[src/rtl/sqrt_arb_pkg.sv]
// Shared types and constants for the square-root request arbiter.
package sqrt_arb_pkg;

  localparam int ARG_W           = 8;
  localparam int RES_W           = 4;
  localparam int DEFAULT_TIMEOUT = 64;

  typedef enum logic [1:0] {
    IDLE    = 2'd0,
    ISSUE   = 2'd1,
    WAIT    = 2'd2,
    RESPOND = 2'd3
  } sqrt_arb_state_t;

endpackage

[src/rtl/rr_arbiter.sv]
// Combinational round-robin grant: the first requester at or above ptr, wrapping.
module rr_arbiter #(
  parameter int NUM_REQ = 4,
  parameter int PTR_W   = (NUM_REQ > 1) ? $clog2(NUM_REQ) : 1
) (
  input  logic [NUM_REQ-1:0] req,
  input  logic [PTR_W-1:0]   ptr,
  input  logic               en,
  output logic [NUM_REQ-1:0] gnt,
  output logic [PTR_W-1:0]   idx
);

  logic             w_found;
  logic [PTR_W-1:0] w_cand;

  function automatic int wrap_idx(input int base, input int off);
    int s;
    s = base + off;
    return (s >= NUM_REQ) ? s - NUM_REQ : s;
  endfunction

  always_comb begin
    gnt     = '0;
    idx     = '0;
    w_found = 1'b0;
    w_cand  = '0;
    for (int i = 0; i < NUM_REQ; i++) begin
      w_cand = PTR_W'(wrap_idx(int'(ptr), i));
      if (en && !w_found && req[w_cand]) begin
        w_found     = 1'b1;
        gnt[w_cand] = 1'b1;
        idx         = w_cand;
      end
    end
  end

endmodule

[src/rtl/sqrt_arbiter.sv]
// Shares one external sqrt_conv unit among NUM_REQ requesters with round-robin
// acceptance, a single-cycle issue strobe and a bounded wait for the result.
module sqrt_arbiter
  import sqrt_arb_pkg::*;
#(
  parameter int NUM_REQ        = 4,
  parameter int TIMEOUT_CYCLES = DEFAULT_TIMEOUT
) (
  input  logic                           clk,
  input  logic                           reset,
  input  logic [NUM_REQ-1:0]             req_valid,
  input  logic [NUM_REQ-1:0][ARG_W-1:0]  req_arg,
  output logic [NUM_REQ-1:0]             req_ready,
  output logic [NUM_REQ-1:0]             rsp_valid,
  output logic [RES_W-1:0]               rsp_res,
  output logic                           rsp_timeout,
  output logic [ARG_W-1:0]               arg,
  output logic                           arg_valid,
  input  logic                           sqrt_valid,
  input  logic [RES_W-1:0]               sqrt_res,
  output logic                           busy
);

  localparam int PW = (NUM_REQ > 1) ? $clog2(NUM_REQ) : 1;
  localparam int CW = (TIMEOUT_CYCLES > 2) ? $clog2(TIMEOUT_CYCLES) : 1;
  localparam logic [CW-1:0] CNT_LAST = CW'(TIMEOUT_CYCLES - 1);

  sqrt_arb_state_t     r_state, w_next_state;
  logic [PW-1:0]       r_ptr, r_gnt_idx;
  logic [CW-1:0]       r_cnt;
  logic [ARG_W-1:0]    r_arg;
  logic                r_arg_valid;
  logic [NUM_REQ-1:0]  r_rsp_valid;
  logic [RES_W-1:0]    r_rsp_res;
  logic                r_rsp_timeout;
  logic                r_busy;

  logic [NUM_REQ-1:0]  w_gnt;
  logic [PW-1:0]       w_gnt_idx;
  logic                w_gnt_en;
  logic                w_accept;
  logic                w_cnt_last;

  // Counter holds at its terminal value instead of wrapping.
  function automatic logic [CW-1:0] sat_inc(input logic [CW-1:0] v);
    return (v == CNT_LAST) ? v : v + CW'(1);
  endfunction

  function automatic logic [PW-1:0] next_ptr(input logic [PW-1:0] v);
    return (v == PW'(NUM_REQ - 1)) ? '0 : v + PW'(1);
  endfunction

  assign w_gnt_en   = (r_state == IDLE) && !reset;
  assign w_accept   = |(w_gnt & req_valid);
  assign w_cnt_last = (r_cnt == CNT_LAST);

  rr_arbiter #(
    .NUM_REQ (NUM_REQ),
    .PTR_W   (PW)
  ) u_rr (
    .req (req_valid),
    .ptr (r_ptr),
    .en  (w_gnt_en),
    .gnt (w_gnt),
    .idx (w_gnt_idx)
  );

  always_ff @(posedge clk) begin
    if (reset) r_state <= IDLE;
    else       r_state <= w_next_state;
  end

  always_comb begin
    w_next_state = r_state;
    case (r_state)
      IDLE:    if (w_accept) w_next_state = ISSUE;
      ISSUE:   w_next_state = WAIT;
      WAIT:    if (sqrt_valid || w_cnt_last) w_next_state = RESPOND;
      RESPOND: w_next_state = IDLE;
      default: w_next_state = IDLE;
    endcase
  end

  // Registered outputs; sqrt_valid wins over a coincident timeout.
  always_ff @(posedge clk) begin
    if (reset) begin
      r_ptr         <= '0;
      r_arg         <= '0;
      r_arg_valid   <= 1'b0;
      r_rsp_valid   <= '0;
      r_rsp_res     <= '0;
      r_rsp_timeout <= 1'b0;
      r_busy        <= 1'b0;
    end else begin
      r_arg_valid <= (r_state == IDLE) && w_accept;
      r_rsp_valid <= '0;
      r_busy      <= (w_next_state != IDLE);
      case (r_state)
        IDLE: begin
          if (w_accept) begin
            r_arg     <= req_arg[w_gnt_idx];
            r_gnt_idx <= w_gnt_idx;
          end
        end
        ISSUE: r_cnt <= '0;
        WAIT: begin
          r_cnt <= sat_inc(r_cnt);
          if (sqrt_valid) begin
            r_rsp_res     <= sqrt_res;
            r_rsp_timeout <= 1'b0;
            r_rsp_valid   <= NUM_REQ'(1) << r_gnt_idx;
          end else if (w_cnt_last) begin
            r_rsp_res     <= '0;
            r_rsp_timeout <= 1'b1;
            r_rsp_valid   <= NUM_REQ'(1) << r_gnt_idx;
          end
        end
        RESPOND: r_ptr <= next_ptr(r_gnt_idx);
        default: ;
      endcase
    end
  end

  assign req_ready   = w_gnt;
  assign rsp_valid   = r_rsp_valid;
  assign rsp_res     = r_rsp_res;
  assign rsp_timeout = r_rsp_timeout;
  assign arg         = r_arg;
  assign arg_valid   = r_arg_valid;
  assign busy        = r_busy;

endmodule

[config.mk]
export PLATFORM = ihp-sg13g2
export DESIGN_NAME = sqrt_arbiter
export DESIGN_NICKNAME = d
export VERILOG_FILES = /design/src/rtl/sqrt_arb_pkg.sv /design/src/rtl/rr_arbiter.sv /design/src/rtl/sqrt_arbiter.sv
export SDC_FILE = /design/constraint.sdc
export NUM_CORES = 1
export LEC_CHECK = 0
export BUFFER_PORTS_ARGS = -buffer_cell sg13g2_buf_4
export CORE_UTILIZATION = 45
export DETAILED_ROUTE_END_ITERATION = 10
export PLACE_DENSITY = 0.71
export SYNTH_ARGS = -nofsm -noshare
export SYNTH_HDL_FRONTEND = slang
export SYNTH_SLANG_ARGS = --single-unit
[constraint.sdc]
create_clock -name clk -period 2.2 [get_ports clk]
set_input_delay 0.44 -clock clk [delete_from_list [all_inputs] [get_ports clk]]
set_output_delay 0.44 -clock clk [all_outputs]
set_load 0.02 [all_outputs]
# After elaboration in Yosys (flattened, before gate mapping)

Cells that the tools add are included.

Add/sub/neg operators: 9
Order comparisons: 13
Equal/unequal tests: 6
Shift-type cells: 1
Multiplexer cells: 45
Bitwise gates (word level): 6
Reductions and logical operators: 28

Operators with widths:

| operator              | count |
|---|---|
| $mux W4               | 8 |
| $mux W2               | 11 |
| $bmux W8 S2           | 1 |
| $lt A2 B3 Y1 const B  | 5 |
| $logic_and A1 B1 Y1   | 13 |
| $mux W1               | 13 |
| $or A4 B4 Y4          | 3 |
| $pmux W6 S2           | 1 |
| $ge A3 B3 Y1 const B  | 3 |
| $bmux W1 S2           | 4 |
| $demux W1 S2          | 4 |
| $ge A2 B1 Y1 const B  | 4 |
| $mux W8               | 1 |
| $pmux W2 S4           | 1 |
| $sub A2 B1 Y2 const B | 4 |
| $add A2 B2 Y3 const B | 2 |
| $add A6 B1 Y6 const B | 1 |
| $eq A2 B2 Y1 const B  | 3 |
| $eq A6 B6 Y1 const B  | 1 |
| $mux W6               | 1 |
| $reduce_and A3 Y1     | 2 |
| $reduce_bool A2 Y1    | 3 |
| $and A4 B4 Y4         | 1 |
| $logic_not A1 Y1      | 4 |
| other kinds (12)      | 14 |

Register bits: 31
Input bits: 43
Output and inout bits: 23
Logic and storage cells: 118

# Depth between registers and ports, before layout

Gate-level depths: netlist of the first run.

Word-level depth: 23
Mapped depth: 9
Gate-level depth less buffers: 6

# Modules after synthesis

From an unflattened synthesis of the first run, not the netlist that was laid out.

Cell total of the unflattened synthesis: 192
Area total of the unflattened synthesis: 3,302.1 µm²

Modules (own cells, without submodules):

| module       | instances | cells each | area an instance (µm²) | seq. area each (µm²) |
|---|---|---|---|---|
| sqrt_arbiter | 1         | 151        | 2,886.6                | 1,518.7 |
| rr_arbiter   | 1         | 41         | 415.4                  | 0.0 |

# Worst setup path before layout of the first run

Ideal clock, no wire load.

Path type: in2out
From: in req_valid[1]
To: out req_ready[2]
Arrival: 1,156 ps
Required time: 1,760 ps
Path slack: 604 ps
Stages on the path: 7
Buffers on the path: 1
Cell sequence: buf_4 -> nor2b_1 -> mux2_1 -> a21oi_1 -> o21ai_1 -> nand2_1 -> o21ai_1

Word-level cells in the longest chain between the ends: 16
Elaborated cells on any way between the ends: 28
Classes of those cells: mux (15); bitwise (3); reduce/logical (10)

Ends and longest elaborated chain:

| what                             | line               | RTL |
|---|---|---|
| from (decl)                      | sqrt_arbiter.sv:11 | `input logic [NUM_REQ-1:0] req_valid,` |
| $bmux W1 S2                      | rr_arbiter.sv:29   | `if (en && !w_found && req[w_cand]) begin` |
| $mux W1 (not written as such)    | rr_arbiter.sv:29   |  |
| $logic_and A1 B1 Y1              | rr_arbiter.sv:29   |  |
| $mux W1                          | rr_arbiter.sv:29   |  |
| $logic_not A1 Y1                 | rr_arbiter.sv:29   |  |
| $logic_and A1 B1 Y1 (2 in a row) | rr_arbiter.sv:29   |  |
| $mux W1                          | rr_arbiter.sv:29   |  |
| $logic_not A1 Y1                 | rr_arbiter.sv:29   |  |
| $logic_and A1 B1 Y1 (2 in a row) | rr_arbiter.sv:29   |  |
| $mux W1                          | rr_arbiter.sv:29   |  |
| $logic_not A1 Y1                 | rr_arbiter.sv:29   |  |
| $logic_and A1 B1 Y1 (2 in a row) | rr_arbiter.sv:29   |  |
| $mux W4 *                        | rr_arbiter.sv:29   |  |
| to (decl)                        | sqrt_arbiter.sv:13 | `output logic [NUM_REQ-1:0] req_ready,` |

Mark *: on every way between the ends. The rest lies on a longest branch, timed or not. The select of a mux whose other input is x is not followed.

# Worst setup path after layout of the first run

From: reg r_ptr[0]
To: out req_ready[3]

Word-level cells in the longest chain between the ends: 18
Elaborated cells on any way between the ends: 63
Classes of those cells: add/sub (7); order compare (12); mux (27); bitwise (3); reduce/logical (14)

Ends and longest elaborated chain:

| what                                                   | line                | RTL |
|---|---|---|
| from (decl)                                            | sqrt_arbiter.sv:29  | `logic [PW-1:0] r_ptr, r_gnt_idx;` |
| from (signal assigned)                                 | sqrt_arbiter.sv:118 | `RESPOND: r_ptr <= next_ptr(r_gnt_idx);` |
| branches (longest 17 deep; another with $add A2 B1 Y3) | --                  |  |
| $mux W4 *                                              | rr_arbiter.sv:29    |  |

Every way passes the cells marked *. The select of a mux whose other input is x is not followed.

==> impl_metrics.toml, run 1 <==
[yosys]
syn_area_sq_um = 3504
synth_cell_types = 33
ys_ff_latch = 31
yosysSeqAreaShare = 0.4335
avgSynthCellArea_sq_um = 16.37
synth_cells = 214
yosys_warnings = 1

[clock_tree]
cts_max_level = 3
clock-sinks = 31
cts_tree = "done"
cts_made_buffers = 9
insertion_delay_ps = 220
cts-root-buf = "buf_4"
ctsResizeCount = 0
cts_buffer_depth = 2
cts_setup_buffers = 0
clk_pin_slew_ps = 40
cts_hold_buf = 0

[floorplan]
die_area_sq_um = 15190
pin_count = 66
die_h_microns = 123.2
die_w_microns = 123.2
start_util = 0.4796
core_area_sq_um = 7305
taps = 0
row_count = 22

[global_routing]
grt_antenna_before_repair = 0
grt_start_max_net_pins = 9
grt_pass1_vias = 1820
grt_pass1_wl_microns = 11250
grt.total_usage = 0.06533
use_metal4 = 0
top_usage_layer = "Metal2"
gr-total-overflow = 0
use_metal3 = 0.1049
metal2_usage = 0.1638

[setup_path]
reg2reg_from = "r_state[0]"
cp.required_ps = 1760
rrSetupSlack_ps = 690
worstRegToRegCells = 8
crit_family = "buffers and inverters"
crit_start = "r_ptr[0]"
endpoint = "req_ready[3]"
cp-start-kind = "register"
path_cells = "buf_1 -> inv_1 -> mux2_1 -> a21oi_1 -> o21ai_1 -> nand2_1 -> o21ai_1 -> buf_4"
critPathCaptureType = "output pin"
path_class = "reg -> out"
crit_cells = 8
critPathBufInv = 3
max_stage_delay_ps = 180
r2r-end = "arg[7]"
cp_common_cell = "o21ai_1"
worst-path-max-fanout = 8
slowest_stage = "dfrbpq_1"
worstPathArrival_ps = 1340

[detailed_routing]
drc = 0
first_iter_violations = 45
metal2_length_microns = 3592
drt-total-wl_microns = 7000
wire_per_inst_microns = 21.88
first_pass_iters = 4
route.metal4.wl_microns = 192
num_vias = 1726
route.antenna.remaining_nets = 0
drt-vias-per-instance = 5.394
dr_wl_metal3_microns = 3215

[sta]
fin_crit_sh = 0.8107
setup_ws_ps = 416.5
rsz0062_at_grt = "false"
finalCriticalPeriod_ps = 1784
fin_setup_tns_ps = 0
hold_viol = 0
setup_viol = 0
finalMaxSlewViolations = 0
fin_skew_ps = 5.198
fanout_violations = 0
fmax_mhz = 560.7
slew_headroom = 0.8420
hold_ws_ps = 296.4
worst_pin_slew_ps = 396.2

[power]
pwr-share-comb = 0.271
seqPwrFrac = 0.564
power_density_nw_per_um2 = 366.4
clkPwrFrac = 0.165
peakVddDrop_mv = 6.435
switching_share = 0.2448
p_sw_mw = 0.4171
p_int_mw = 1.286
p_leak_nw = 196.7
finalPower_mw = 1.704

[cells_and_area]
area_growth_pct = 32.73
fin_util = 0.6366
fin_cells = 320
fillers = 386
nets = 364
diodes = 0
fin_area_sq_um = 4650
layout-drive-gt1-share = 0.2500

[placement]
place_congestion = 0.5635
place_area_sq_um = 4514
hpwl_microns = 5588
dpl_worst_slack_ps = 429.3
portBuffers = 65
dp.cells = 310

[worst_hold_path]
holdPathStages = 2
min_path_type = "reg -> reg"

[job]
cap_violations = 0

[run_status]
status = "finished clean"
-- cells by family (layout without fill, tap and decap cells) --
kind of cell    count (synthesis)  in the layout  synth area share
flops                          31             31            0.4335
other cells                     1             31          0.002072
simple gates                  103            103            0.2735
compound gates                 40             40            0.1128
xor+xnor                        1              1          0.004143
buf+inv                        21             97           0.08597
mux                            17             17           0.08804
-- state kept, by name, indices dropped and copies added, names as in the netlist --
register / flops
rsp_valid: 4
r_state: 2
r_ptr: 2
arg: 8
rsp_res: 4
rsp_timeout: 1
r_cnt: 6
busy: 1
arg_valid: 1
r_gnt_idx: 2
-- cells in the final DEF, fill, tap and decap left out --
master	Yosys	routed
inv_1	7	8
a21oi_1	16	16
a21o_1	4	4
xnor2_1	1	1
nand2b_1	12	12
nor2_2	2	2
and3_1	3	3
or3_1	1	1
dfrbpq_1	31	31
nor4_2	2	2
nand4_1	4	4
tiehi	1	31
nor2_1	26	26
nor3_2	1	1
a22oi_1	7	7
nand3_1	10	10
buf_4	3	74
or2_1	6	6
inv_4	1	1
a221oi_1	1	1
or4_1	1	1
nor3_1	12	12
buf_1	3	14
nor2b_1	3	3
and4_1	2	2
nand3b_1	2	2
o21ai_1	12	12
nand2_1	11	11
mux2_1	17	17
nor4_1	5	5
-- routing by layer --
metal | vias up | part of all wire
Metal5 | - | 0
Metal3 | 35 | 0.46
Metal2 | 728 | 0.51
Metal4 | 0 | 0.027
Metal1 | 963 | -
-- synthesized netlist by cell type --
master	number	share of area
and3_1	3	0.011
mux2_1	17	0.088
buf_16	3	0.039
nor2b_1	3	0.0078
nand3_1	10	0.026
buf_8	1	0.0067
buf_2	3	0.0078
nand2_1	11	0.023
dfrbpq_1	31	0.43
inv_4	1	0.0031
o21ai_1	12	0.031
xnor2_1	1	0.0041
nor3_1	12	0.031
inv_1	7	0.011
nand2b_1	12	0.031
nor4_2	2	0.012
nand3b_1	2	0.0073
or4_1	1	0.0041
nor3_2	1	0.0047
a22oi_1	7	0.022
or2_1	6	0.016
nor2_1	26	0.054
a221oi_1	1	0.0041
nand4_1	4	0.012
and4_1	2	0.0083
tiehi	1	0.0021
buf_4	3	0.012
buf_1	3	0.0062
nor4_1	5	0.016
a21o_1	4	0.015
a21oi_1	16	0.041
or3_1	1	0.0036
nor2_2	2	0.0062
-- how the worst min path moves through the flow --
stage / from / endpoint
floorplan: r_gnt_idx[0] / rsp_valid[2]
global placement: r_ptr[0] / r_ptr[0]
detailed placement: r_ptr[0] / r_ptr[0]
CTS: r_ptr[0] / r_ptr[0]
global route: r_ptr[0] / r_ptr[0]
finish: r_ptr[0] / r_ptr[0]
-- worst register-to-register path, stage delays in order, from the launching register on --
cell and delay (ps):
dfrbpq_1 210, buf_1 140, nor3_2 250, o21ai_1 90, a21o_1 150, buf_1 190, mux2_1 180, nor2_1 50
nor4_2 130
-- power groups by stage --
stage               sequential, mW  clock [mW]  combinational, mW
floorplan                    0.995           0              0.296
global placement             0.969           0              0.465
detailed placement           0.971           0              0.466
CTS                          0.963       0.289              0.467
global route                 0.972       0.310              0.513
finish                       0.961       0.281              0.462
-- cell type report --
type	instances	area, sq um	share of cell area
timing repair buffer	79	1045	0.2247
multi-input combinational	161	1677	0.3605
clock buffer	9	130.6	0.02809
sequential	31	1519	0.3266
clock inverter	1	5.443	0.001171
inverter	8	48.99	0.01053
tie	31	225.0	0.04838
Note: power is estimated with default switching activity, not from simulation.
==> run 2, diff against run 1 <==
--- a/config.mk
+++ b/config.mk
@@ -8,7 +8,7 @@
 export BUFFER_PORTS_ARGS = -buffer_cell sg13g2_buf_4
 export CORE_UTILIZATION = 45
 export DETAILED_ROUTE_END_ITERATION = 10
-export PLACE_DENSITY = 0.71
+export PLACE_DENSITY = 0.74
 export SYNTH_ARGS = -nofsm -noshare
 export SYNTH_HDL_FRONTEND = slang
 export SYNTH_SLANG_ARGS = --single-unit
==> constraint.sdc (replaced) <==
create_clock -name clk -period 1.6 [get_ports clk]
set_input_delay 0.32 -clock clk [delete_from_list [all_inputs] [get_ports clk]]
set_output_delay 0.32 -clock clk [all_outputs]
set_load 0.02 [all_outputs]
==> run 2 against run 1 <==
Against the previous run: die area did not move; critical path type unchanged; via count rose by 1.8%; clock power rose by 38%; hold slack got worse by 30 ps; highest routed layer unchanged; first-iteration DRC count rose by 62%; sequential power rose by 38%; critical path depth fell by 1.
==> impl_metrics.toml, run 2 (synthesized netlist as in run 1, its figures left out) <==
[run_status]
status = "finished clean"

[sta]
hold_viol = 0
finalCriticalPeriod_ps = 1473
slew_headroom = 0.8614
rsz0062_at_grt = "false"
fin_setup_tns_ps = 0
fin_crit_sh = 0.9207
fanout_violations = 0
fmax_mhz = 678.8
fin_skew_ps = 2.655
setup_viol = 0
finalMaxSlewViolations = 0
worst_pin_slew_ps = 347.5

[detailed_routing]
num_vias = 1757
metal2_length_microns = 3596
first_pass_iters = 4
wire_per_inst_microns = 21.62
top_layer = "Metal4"
drt-vias-per-instance = 5.423
drt-total-wl_microns = 7006
dr_wl_metal3_microns = 3311
route.antenna.remaining_nets = 0
route.metal4.wl_microns = 97
drc = 0
first_iter_violations = 73

[clock_tree]
cts_buffer_depth = 2
cts_made_buffers = 9
cts_setup_buffers = 0
cts-root-buf = "buf_4"
ctsResizeCount = 0
clk_pin_slew_ps = 40
cts_tree = "done"
cts_hold_buf = 0
clock-sinks = 31
insertion_delay_ps = 220
cts_max_level = 3

[placement]
place_congestion = 0.5551
portBuffers = 65
hpwl_microns = 5730

[cells_and_area]
layout-drive-gt1-share = 0.2654
area_growth_pct = 34.28
diodes = 0
final_common_cell = "buf_4"
largest_reg_flops = 8
fin_util = 0.6441
nets = 368
final_cell_mix = "74 x buf_4, 31 x tiehi, 29 x dfrbpq_1"

[job]
cap_violations = 0

[setup_path]
path_cells = "inv_2 -> mux2_1 -> a21oi_1 -> o21ai_1 -> nand2_1 -> o21ai_1 -> buf_4"
slowest_stage = "dfrbpq_2"
worst-path-max-fanout = 7
path_class = "reg -> out"
crit_start = "r_ptr[0]"
rrSetupSlack_ps = 250
r2r-end = "rsp_valid[3]"
max_stage_delay_ps = 230
cp-start-kind = "register"
endpoint = "req_ready[3]"
cp_common_cell = "o21ai_1"
reg2reg_from = "r_cnt[0]"
cp.required_ps = 1280
worstRegToRegCells = 6
worstPathArrival_ps = 1150
critPathCaptureType = "output pin"

[power]
p_leak_nw = 191.3
peakVddDrop_mv = 4.038
power_density_nw_per_um2 = 503.2

[floorplan]
taps = 0
row_count = 22
die_h_microns = 123.2
start_util = 0.4796
die_area_sq_um = 15190
die_w_microns = 123.2
core_area_sq_um = 7305
pin_count = 66

[global_routing]
grt_antenna_before_repair = 0
grt_pass1_vias = 1896
grt.total_usage = 0.06658
gr-total-overflow = 0
grt_pass1_wl_microns = 11470
grt_start_max_net_pins = 9

[worst_hold_path]
holdPathStages = 2
min_path_type = "in -> reg"
-- run 2: power breakdown --
group          switching (mW)  internal (mW)
Clock                   0.180          0.207
Combinational           0.320          0.328
Sequential             0.0815           1.25
-- run 2: how the worst min path moves through the flow --
stage | from | endpoint | slack, ps
floorplan | r_gnt_idx[0] | rsp_valid[2] | 280
global placement | arg[4] | arg[4] | 300
detailed placement | rsp_res[1] | rsp_res[1] | 300
CTS | reset | r_ptr[0] | 260
global route | reset | r_ptr[0] | 250
finish | reset | r_ptr[0] | 270
-- run 2: layer usage --
layer | track usage | up-vias
Metal4 | 0 | 0
Metal1 | - | 967
Metal5 | 0 | -
Metal3 | 0.1108 | 27
Metal2 | 0.1617 | 763
-- run 2: worst max-delay path, delay by kind of cell, from the launching register on --
kind	cells	cell delay, ps
AOI/OAI and AO/OA	3	270
buffers and inverters	2	190
DFF	1	230
muxes	1	150
and+or+nand+nor	1	90
-- run 2: layout make-up --
cell class | instances | area [sq um]
clock buffers | 9 | 130.6
clock inverters | 1 | 5.443
fillers | 394 | 2600
inverters | 8 | 50.80
multi-input cells | 161 | 1677
flip-flops and latches | 31 | 1522
tie cells | 31 | 225.0
repair buffers | 83 | 1094
-- run 2: through the flow --
step | std cells | total power, mW | hold slack [ps] | cell area [sq um] | worst slack [ps]
floorplan | 244 | 1.776 | 276.2 | 3721 | 244.3
global placement | 314 | 1.987 | 299.3 | 4563 | 149.3
detailed placement | 314 | 1.994 | 300.5 | 4563 | 133.1
CTS | 324 | 2.384 | 262.1 | 4699 | 8.367
global route | 324 | 2.503 | 251.0 | 4705 | 6.517
finish | 324 | 2.367 | 266.2 | 4705 | 126.8
